## src/rtl/spi_flash_reader.sv

```systemverilog
// spi_flash_reader: SPI mode-0 initiator that issues READ (0x03) plus a 24-bit address
// and streams the returned bytes out on a valid/ready interface with backpressure.
module spi_flash_reader #(
    parameter int CLK_DIV = 4,
    parameter int LENW    = 16
) (
    input  logic            clk,
    input  logic            reset,
    input  logic            req_valid,
    output logic            req_ready,
    input  logic [23:0]     req_addr,
    input  logic [LENW-1:0] req_len,
    output logic [7:0]      rd_data,
    output logic            rd_valid,
    input  logic            rd_ready,
    output logic            busy,
    output logic            done,
    output logic            spi_sck,
    output logic            spi_cs,
    output logic            spi_mosi,
    input  logic            spi_miso
);
    localparam int DW = CLK_DIV > 1 ? $clog2(CLK_DIV) : 1;
    localparam logic [DW-1:0] DIV_MAX = DW'(CLK_DIV - 1);

    typedef enum logic [2:0] {IDLE, CS_SETUP, SHIFT_CA, DATA_WAIT, DATA, CS_HOLD, FINISH} state_t;

    state_t          state;
    logic [DW-1:0]   div;
    logic [4:0]      bit_cnt;
    logic [LENW-1:0] remaining;
    logic [31:0]     tx_sr;
    logic [7:0]      rx_sr;
    logic            tick;
    logic            slot_free;
    logic            last_bit;

    assign req_ready = state == IDLE;
    assign spi_mosi  = tx_sr[31];
    assign tick      = div == DIV_MAX;
    assign slot_free = !rd_valid || rd_ready;
    assign last_bit  = bit_cnt == (state == SHIFT_CA ? 5'd31 : 5'd7);

    // Each SCK period is a low half then a high half; DATA_WAIT owns the low half
    // of a byte's first bit so it can stall there while the output slot is full.
    always_ff @(posedge clk or posedge reset) begin
        if (reset) begin
            state     <= IDLE;
            div       <= '0;
            bit_cnt   <= '0;
            remaining <= '0;
            tx_sr     <= '0;
            rx_sr     <= '0;
            rd_data   <= '0;
            rd_valid  <= 1'b0;
            busy      <= 1'b0;
            done      <= 1'b0;
            spi_sck   <= 1'b0;
            spi_cs    <= 1'b1;
        end else begin
            done <= 1'b0;
            if (rd_valid && rd_ready)
                rd_valid <= 1'b0;
            case (state)
                IDLE: if (req_valid) begin
                    tx_sr     <= {8'h03, req_addr};
                    remaining <= req_len;
                    busy      <= 1'b1;
                    div       <= '0;
                    bit_cnt   <= '0;
                    if (req_len == '0) begin
                        state <= FINISH;
                        done  <= 1'b1;
                    end else begin
                        state  <= CS_SETUP;
                        spi_cs <= 1'b0;
                    end
                end
                CS_SETUP: begin
                    div <= tick ? '0 : div + 1'b1;
                    if (tick)
                        state <= SHIFT_CA;
                end
                SHIFT_CA, DATA: begin
                    div <= tick ? '0 : div + 1'b1;
                    if (tick && !spi_sck) begin
                        spi_sck <= 1'b1;
                        rx_sr   <= {rx_sr[6:0], spi_miso};
                    end else if (tick) begin
                        spi_sck <= 1'b0;
                        tx_sr   <= {tx_sr[30:0], 1'b0};
                        bit_cnt <= last_bit ? 5'd0 : bit_cnt + 5'd1;
                        if (last_bit && state == SHIFT_CA) begin
                            state <= DATA_WAIT;
                        end else if (last_bit) begin
                            rd_data   <= rx_sr;
                            rd_valid  <= 1'b1;
                            remaining <= remaining - 1'b1;
                            state     <= remaining == LENW'(1) ? CS_HOLD : DATA_WAIT;
                        end
                    end
                end
                DATA_WAIT: begin
                    if (!tick) begin
                        div <= div + 1'b1;
                    end else if (slot_free) begin
                        div     <= '0;
                        spi_sck <= 1'b1;
                        rx_sr   <= {rx_sr[6:0], spi_miso};
                        state   <= DATA;
                    end
                end
                CS_HOLD: if (slot_free) begin
                    div <= tick ? '0 : div + 1'b1;
                    if (tick) begin
                        spi_cs <= 1'b1;
                        state  <= FINISH;
                        done   <= 1'b1;
                    end
                end
                FINISH: begin
                    busy  <= 1'b0;
                    state <= IDLE;
                end
                default: state <= IDLE;
            endcase
        end
    end
endmodule

```

## config.mk

```make
export PLATFORM = ihp-sg13g2
export DESIGN_NAME = spi_flash_reader
export DESIGN_NICKNAME = d
export VERILOG_FILES = /design/src/rtl/spi_flash_reader.sv
export SDC_FILE = /design/constraint.sdc
export NUM_CORES = 1
export LEC_CHECK = 0
export CORE_UTILIZATION = 25
export DETAILED_ROUTE_END_ITERATION = 10
export DONT_BUFFER_PORTS = 1
export PLACE_DENSITY = 0.41
export SLEW_MARGIN = 25
export SYNTH_ARGS = -nofsm -noshare
export SYNTH_HDL_FRONTEND = slang
export SYNTH_SLANG_ARGS = --single-unit
export TNS_END_PERCENT = 10
```

## constraint.sdc

```tcl
create_clock -name clk -period 5.7 [get_ports clk]
set_clock_uncertainty 0.2 [all_clocks]
set_input_delay 0 -clock clk [delete_from_list [all_inputs] [get_ports clk]]
set_output_delay 0 -clock clk [all_outputs]
set_load 0.1 [all_outputs]
```

==> metrics.cfg, run 1 <==
[sta]
slew_headroom = 0.657
min_period_ns = 2.28
fin_crit_sh = 0.401
setup_viol = 0
tightest_slew_ns = 0.859
rsz0062_at_grt = no
drv_fanout = 1
max_freq_ghz = 0.438
drv_slew = 0
setup_ws_ns = 3.42
finalSetupTns_ns = 0
holdWs_ns = 0.0403
finalHoldViolations = 0

[power]
power.leakage_nw = 1350
power.total_mw = 2.49
peakVddDrop_mv = 1.37
power.density_nw_per_um2 = 279

[yosys]
synth_ff_type = dfrbpq_1
yosys_warnings = 1
netlist_instances = 413
synth-seq-cells = 79
yosys-top-cells-count = dfrbpq_1 (79), mux2_1 (59), o21ai_1 (53), inv_1 (29), a21oi_1 (26)
syn_area_sq_um = 7540
synth_cell_type_count = 29
synth_area_leaders = dfrbpq_1 (51%), mux2_1 (14%), o21ai_1 (6.4%), a21oi_1 (3.1%), a22oi_1 (2.7%)
synth_top_cell_by_area = dfrbpq_1
yosysMostFrequentCell = dfrbpq_1
avgSynthCellArea_sq_um = 18.3
synth_top_cell_area_share = 0.513
syn-num-nets = 458
yosysSeqAreaShare = 0.513

[floorplanning]
die_area_sq_um = 43500
rows = 45
die_w_um = 209
initial_core_util = 0.256
die_height_um = 209
io_pins = 60
core_area_sq_um = 29500
n_tap_cell = 0

[drt]
drt.antenna.violating_nets = 0
metal2_length_mm = 7.69
wl_per_cell_um = 30.0
top_layer = Metal4
detailroute.wirelength.metal4_um = 144
dr_wl_metal3_mm = 6.56
route.vias.total = 3129
wirelength_mm = 14.4
drc = 0
first_pass_iters = 4
drt_first_iter_violations = 163
via_per_inst = 6.52

[global_route]
antenna_found_initial = 0
grtUsageTotal = 0.0460
grt_first_pass_wirelength_mm = 22.5
first_global_vias = 3413
grt_max_degree = 17
globalRouteOverflowTotal = 0

[placed_design]
place.gp.congestion = 0.463
port_buffers = 0
dp_hpwl_mm = 10.9
dp_slack_ns = 3.41

[clock_network]
cts_tree = built
htree_levels = 4
cts_sinks = 79
clk_latency_ns = 0.30
holdBufCountCts = 47
clkTransAtPathRegs_ns = 0.03
clock_path_buffers = 2
cts_setup_buffers = 0
root_buffer = buf_8
numCtsBuffers = 17
cts.repair.resized = 0

[min_path]
worstHoldPathCells = 3
holdPathEnd = rd_valid
hold_path.class = input pin to register
min_from = rd_ready

[worst_setup_path]
start_kind = register
critPathCaptureType = register
worstReg2RegStart = spi_sck
r2r-end = remaining[9]
crit_required_ns = 5.67
arrival_ns = 2.25
cp_max_fo = 8
crit_type = register to register
worst-r2r-setup-slack_ns = 3.42
reg2reg_depth = 8

[layout]
fin_util = 0.303
post_route_cells_drive_above_1_share = 0.0521
nNetsFinal = 526
antennaDiodeCount = 0
syn_to_final_growth_pct = 18.6

[run_status]
outcome = complete, but fails checks
violations = max-fanout violations

[job]
maxCapViolCount = 0

[stage by stage]
step,instances,cell area [sq um]
after floorplan,413,7540
after global placement,415,7420
after detailed placement,415,7420
after CTS,480,8940
after global routing,480,8940
final,480,8940
[layer usage]
metal / vias to the layer above / GRT usage
Metal3: 22 / 0.0761
Metal4: 0 / 0.000818
Metal2: 1451 / 0.110
Metal1: 1656 / -
Metal5: - / 0
[cell type report]
cell class	count	area [sq um]
flip-flops and latches	79	3870
multi-input cells	271	3130
clock inverters	1	5.44
repair buffers	83	1030
fillers	1910	20500
clock buffers	17	749
inverters	29	158
[power breakdown]
| part | switching [mW] | internal (mW) |
|---|---|---|
| sequential | 0.123 | 1.03 |
| clock | 0.180 | 0.420 |
| combinational | 0.389 | 0.352 |
[state kept, by name, summed over array words and instances, names as in the netlist]
| register | cells |
|---|---|
| busy | 1 |
| tx_sr | 32 |
| spi_sck | 1 |
| state | 3 |
| rx_sr | 8 |
| spi_cs | 1 |
| rd_data | 8 |
| remaining | 16 |
| done | 1 |
| rd_valid | 1 |
| div | 2 |
| bit_cnt | 5 |
[worst max-delay path by stage]
stage	startpoint	to	slack, ns	depth (start not counted)
after global placement	spi_sck	remaining[9]	3.43	8
final	spi_sck	remaining[9]	3.42	8
after CTS	spi_sck	remaining[9]	3.39	8
after floorplan	state[2]	state[2]	3.84	7
after detailed placement	spi_sck	remaining[9]	3.41	8
after global routing	spi_sck	remaining[7]	3.25	8
[worst max-delay path, stage by stage (launching register included)]
cell and delay (ns):
dfrbpq_1 0.54, nand3_1 0.35, nor3_2 0.16, a21oi_1 0.12
or3_1 0.22, buf_1 0.17, buf_1 0.18, a21o_1 0.14
a22oi_1 0.08
[logic make-up (layout without fill, tap and decap cells)]
| family | count (synthesis) | count (layout) | synth area share |
|---|---|---|---|
| AOI/OAI and AO/OA | 112 | 112 | 0.147 |
| xor gates and xnor gates | 1 | 1 | 0.00193 |
| buffers and inverters | 63 | 130 | 0.0715 |
| DFF | 79 | 79 | 0.513 |
| muxes | 59 | 59 | 0.142 |
| and+or+nand+nor | 99 | 99 | 0.124 |
[layout by cell type, fill, tap and decap left out, drive strengths merged]
master,count
dlygate4sd3,47
nor2b,2
and3,2
a21o,9
a22oi,19
and2,9
dfrbpq,79
nand4,4
or3,1
nor3,9
o21ai,53
nor2,21
a21oi,26
nor4,11
xnor2,1
a221oi,5
nand2,13
or2,8
buf,53
nand2b,4
inv,30
nand3,15
mux2,59
(Power assumes the default switching activity.)
==> run 2, diff against run 1 <==
==> constraint.sdc (replaced) <==
create_clock -name clk -period 2.11 [get_ports clk]
set_clock_uncertainty 0.2 [all_clocks]
set_input_delay 0 -clock clk [delete_from_list [all_inputs] [get_ports clk]]
set_output_delay 0 -clock clk [all_outputs]
set_load 0.1 [all_outputs]
==> metrics.cfg, run 2 (synthesized netlist as in run 1, its figures left out) <==
[worst_setup_path]
crit_type = register to register
path_cells = buf_1, inv_1, or2_1, and2_1, nand3_1, a21o_1, mux2_1, dlygate4sd3_1
start_kind = register
arrival_ns = 1.98
reg2reg_depth = 8
cp_max_fo = 8
crit_required_ns = 2.09
critPathCaptureType = register
slowest_delay_ns = 0.37
crit_path_top_delay_cell = dlygate4sd3_1

[floorplanning]
die_w_um = 209
initial_core_util = 0.256
core_area_sq_um = 29500
die_height_um = 209
die_area_sq_um = 43500
n_tap_cell = 0
io_pins = 60
rows = 45

[layout]
fin_util = 0.308
final_common_cell = dfrbpq_1
largest_register_ffs = 32
layout_common_cells = dfrbpq_1 (79), mux2_1 (59), o21ai_1 (53)
post_route_cells_drive_above_1_share = 0.0586
reg_top3 = tx_sr (32), remaining (16)
antennaDiodeCount = 0
max_flop_register = tx_sr
syn_to_final_growth_pct = 20.4
nNetsFinal = 541

[run_status]
violations = max-fanout violations
outcome = complete, but fails checks

[sta]
max_freq_ghz = 0.499
drv_slew = 0
finalHoldViolations = 0
slew_headroom = 0.789
drv_fanout = 1
min_period_ns = 2.00
tightest_slew_ns = 0.528
setup_viol = 0
finalSetupTns_ns = 0
rsz0062_at_grt = no
fin_crit_sh = 0.950
holdWs_ns = 0.0375

[power]
power.leakage_nw = 1330
p_int_mw = 4.93
power.density_nw_per_um2 = 750
power.share.combinational = 0.309
p_clk_frac = 0.239
swShare = 0.276
peakVddDrop_mv = 21.7
pwr-share-seq = 0.452
power.switching_mw = 1.88

[clock_network]
clock_path_buffers = 2
numCtsBuffers = 17
clk_latency_ns = 0.30
cts_sinks = 79
root_buffer = buf_8
htree_levels = 4
cts_tree = built
clkTransAtPathRegs_ns = 0.03
cts.repair.resized = 0

[placed_design]
port_buffers = 0
place.gp.congestion = 0.461
dp_hpwl_mm = 11.3

[global_route]
globalRouteOverflowTotal = 0
grt_first_pass_wirelength_mm = 23.0
grt_busiest_layer = Metal2
use_metal3 = 0.0729
use_metal4 = 0
grt_max_degree = 17
grt.metal2_usage = 0.119
first_global_vias = 3422
grtUsageTotal = 0.0469
antenna_found_initial = 0

[min_path]
worstHoldPathCells = 3
hold_path.class = input pin to register

[drt]
wirelength_mm = 14.7
via_per_inst = 6.48
drc = 0
drt.antenna.violating_nets = 0
route.vias.total = 3206
dr_wl_metal3_mm = 6.47
detailroute.wirelength.metal4_um = 70
wl_per_cell_um = 29.8
drt_first_iter_violations = 128
metal2_length_mm = 8.19
first_pass_iters = 4

[job]
maxCapViolCount = 0

==> run 2: cell count changes in the layout (fill, tap and decap cells not counted) <==
cell   before  now
buf_1      36   47
buf_2       0    2
buf_8       1    2
buf_4       0    1
==> run 2: final cells by class <==
class,count,area [sq um]
clock inverter,1,5.44
multi-input combinational,271,3130
clock buffer,17,749
sequential,79,3870
inverter,29,158
fill,1947,20400
timing repair buffer,98,1160
==> run 2: metal layers <==
layer | up-vias | share of wire
Metal4 | 0 | 0.0048
Metal1 | 1695 | -
Metal2 | 1485 | 0.56
Metal5 | - | 0
Metal3 | 26 | 0.44
==> run 2: critical path: cells and delay by family (launching register included) <==
family,cells,cell delay (ns)
buffers and inverters,3,0.66
muxes,1,0.21
AOI/OAI and AO/OA,1,0.26
DFF,1,0.23
and+or+nand+nor,3,0.33
==> run 2: metrics by stage <==
| step | power (mW) | setup WS (ns) | std cells | cell area, sq um |
|---|---|---|---|---|
| after floorplan | 4.78 | 0.248 | 413 | 7540 |
| after global placement | 5.12 | 0.453 | 430 | 7560 |
| after detailed placement | 5.14 | 0.394 | 430 | 7560 |
| after CTS | 6.87 | 0.0956 | 495 | 9080 |
| after global routing | 7.19 | 0.00123 | 495 | 9080 |
| final | 6.81 | 0.105 | 495 | 9080 |
==> run 2: what timing repair did <==
item / CTS / global route
hold buffers: 47 / 0
setup endpoints to repair: 0 / 0
setup buffers: 0 / 0
hold endpoints to repair: 71 / 0
==> run 2: path summary, 6_finish.rpt <==
check,start,to,slack [ns]
worst min register to register,tx_sr[1],tx_sr[1],0.08
worst max register to register,state[0],rx_sr[0],0.11
worst max-delay path,state[0],rx_sr[0],0.11
worst min-delay path,rd_ready,rd_valid,0.04
min in group asynchronous,reset,rx_sr[4],0.33
max in group asynchronous,reset,remaining[9],1.05
==> run 2: power by group through the flow <==
stage | logic [mW] | registers [mW] | clock network, mW
final | 2.10 | 3.07 | 1.63
after global routing | 2.34 | 3.13 | 1.72
after CTS | 2.13 | 3.08 | 1.66
after detailed placement | 2.05 | 3.09 | 0
after global placement | 2.03 | 3.09 | 0
after floorplan | 1.76 | 3.01 | 0
==> run 3, diff against run 2 <==
--- a/config.mk
+++ b/config.mk
@@ -5,6 +5,8 @@
 export SDC_FILE = /design/constraint.sdc
 export NUM_CORES = 1
 export LEC_CHECK = 0
+export ABC_AREA = 1
+export CORE_MARGIN = 25
 export CORE_UTILIZATION = 25
 export DETAILED_ROUTE_END_ITERATION = 10
 export DONT_BUFFER_PORTS = 1
==> metrics.cfg, run 3 <==
[layout]
seqCellArea_sq_um = 3870
syn_to_final_growth_pct = 19.0
layout_common_cells = nand2_1 (137), dfrbpq_1 (79), nor2_1 (52)
fin_util = 0.304
fillers = 2045
multi_input_area_sq_um = 3220
nNetsFinal = 660
max_flop_register = tx_sr
post_route_cells_drive_above_1_share = 0.0651
reg_top3 = tx_sr (32), remaining (16)
final_common_cell = nand2_1
antennaDiodeCount = 0
largest_register_ffs = 32

[power]
power.switching_mw = 1.96
swShare = 0.295
power.leakage_nw = 1380
peakVddDrop_mv = 7.53
pwr-share-seq = 0.462
power.density_nw_per_um2 = 716
power.share.combinational = 0.292
p_clk_frac = 0.246
p_int_mw = 4.68

[floorplanning]
io_pins = 60
rows = 46
die_area_sq_um = 51300
initial_core_util = 0.255
n_tap_cell = 0
die_height_um = 227
die_w_um = 227
core_area_sq_um = 30500

[clock_network]
cts_setup_buffers = 0
cts_sinks = 79
clock_path_buffers = 2
cts_tree = built
root_buffer = buf_8
htree_levels = 4
clk_latency_ns = 0.30
numCtsBuffers = 17
clkTransAtPathRegs_ns = 0.03

[yosys]
synth_cell_type_count = 27
syn-num-nets = 572
synth_top_cell_by_area = dfrbpq_1
avgSynthCellArea_sq_um = 14.8
yosysMostFrequentCell = nand2_1
syn_area_sq_um = 7790
synth_area_leaders = dfrbpq_1 (50%), nand2_1 (13%), a21oi_1 (4.9%), nor2_1 (4.8%), o21ai_1 (4.8%)
yosys-top-cells-count = nand2_1 (137), dfrbpq_1 (79), nor2_1 (52), inv_1 (47), a21oi_1 (42)
netlist_instances = 527
synth_top_cell_area_share = 0.497
synth-seq-cells = 79
synth_ff_type = dfrbpq_1
yosys_warnings = 1
yosysSeqAreaShare = 0.497

[run_status]
outcome = complete, but fails checks
violations = max-fanout violations

[drt]
drt_first_iter_violations = 139
via_per_inst = 5.76
drc = 0
drt.antenna.violating_nets = 0
route.vias.total = 3535
wirelength_mm = 15.6
wl_per_cell_um = 25.4
first_pass_iters = 4

[worst_setup_path]
crit_type = register to register
reg2reg_depth = 10
start_kind = register
crit_required_ns = 2.09
critPathCaptureType = register
cp_max_fo = 8
worstSetupEndpoint = tx_sr[0]
worst-r2r-setup-slack_ns = 0.20
worstReg2RegStart = state[1]
arrival_ns = 1.89
r2r-end = tx_sr[0]
cp-startpoint = state[1]

[sta]
drv_fanout = 1
finalHoldViolations = 0
tightest_slew_ns = 0.478
max_freq_ghz = 0.523
drv_slew = 0
slew_headroom = 0.809
finalSetupTns_ns = 0
fin_crit_sh = 0.906
min_period_ns = 1.91
rsz0062_at_grt = no
setup_viol = 0

[placed_design]
dp_hpwl_mm = 12.2
port_buffers = 0
place.gp.congestion = 0.495

[global_route]
first_global_vias = 3744
grt_max_degree = 17
grt_first_pass_wirelength_mm = 24.6
antenna_found_initial = 0
globalRouteOverflowTotal = 0
grtUsageTotal = 0.0421

[min_path]
worstHoldPathCells = 3
hold_path.class = input pin to register

[job]
maxCapViolCount = 0

[run 3: worst min-delay path by stage]
stage | to | start
global route | rd_valid | rd_ready
floorplan | tx_sr[0] | req_addr[0]
CTS | rd_valid | rd_ready
global placement | rx_sr[0] | spi_miso
finish | rd_valid | rd_ready
detailed placement | tx_sr[0] | req_addr[0]
[run 3: per-stage QoR]
step                      cell area (sq um)  cells  power, mW  setup WS (ns)  hold slack (ns)
after floorplan                        7790    527       4.74          0.331          -0.0899
after detailed placement               7730    548       4.97          0.413          -0.0845
after CTS                              9270    614       6.71          0.142           0.0384
after global placement                 7730    548       4.95          0.431          -0.0801
final                                  9280    614       6.64          0.199           0.0401
after global routing                   9280    614       7.06         0.0185           0.0161
[run 3: timing repair]
| item | 4_1_cts | 5_1_grt |
|---|---|---|
| resized for setup | 0 | 1 |
| endpoints found under the setup margin | 0 | 1 |
| hold endpoints to repair | 64 | 0 |
| hold buffers | 48 | 0 |
[run 3: final cells by class]
class,instances,area share
inverter,53,0.0342
sequential,79,0.417
clock buffer,17,0.0808
clock inverter,1,0.000587
multi-input combinational,371,0.347
timing repair buffer,93,0.120
[run 3: kinds of logic (layout without fill, tap and decap cells)]
kind of cell           count (synthesis)  in the layout  synth area share
AO/OA/AOI/OAI                        111            111             0.141
XOR/XNOR                               3              3           0.00559
AND/OR/NAND/NOR                      253            253             0.257
buffers and inverters                 77            164            0.0908
multiplexers                           4              4           0.00931
flip-flops                            79             79             0.497
[run 3: worst max-delay path, stage by stage, from the launching register on]
cell,delay (ns)
dfrbpq_1,0.24
nor2_2,0.13
nand2_2,0.08
nor2_1,0.14
nor2b_1,0.08
nand2_1,0.13
buf_1,0.17
buf_2,0.15
nand2_1,0.06
o21ai_1,0.04
dlygate4sd3_1,0.38
[run 3: routing by layer]
metal	wire length, um	up-vias	global-route usage	part of all wire
Metal1	-	1935	-	-
Metal2	8060	1579	0.0995	0.52
Metal3	7380	21	0.0718	0.47
Metal5	0	-	0	0
Metal4	130	0	0	0.0083
[run 3: power groups by stage]
stage / combinational [mW] / clock, mW / sequential, mW
after floorplan: 1.70 / 0 / 3.04
after global placement: 1.87 / 0 / 3.08
after detailed placement: 1.88 / 0 / 3.09
after CTS: 1.97 / 1.66 / 3.07
after global routing: 2.22 / 1.73 / 3.11
final: 1.94 / 1.63 / 3.07
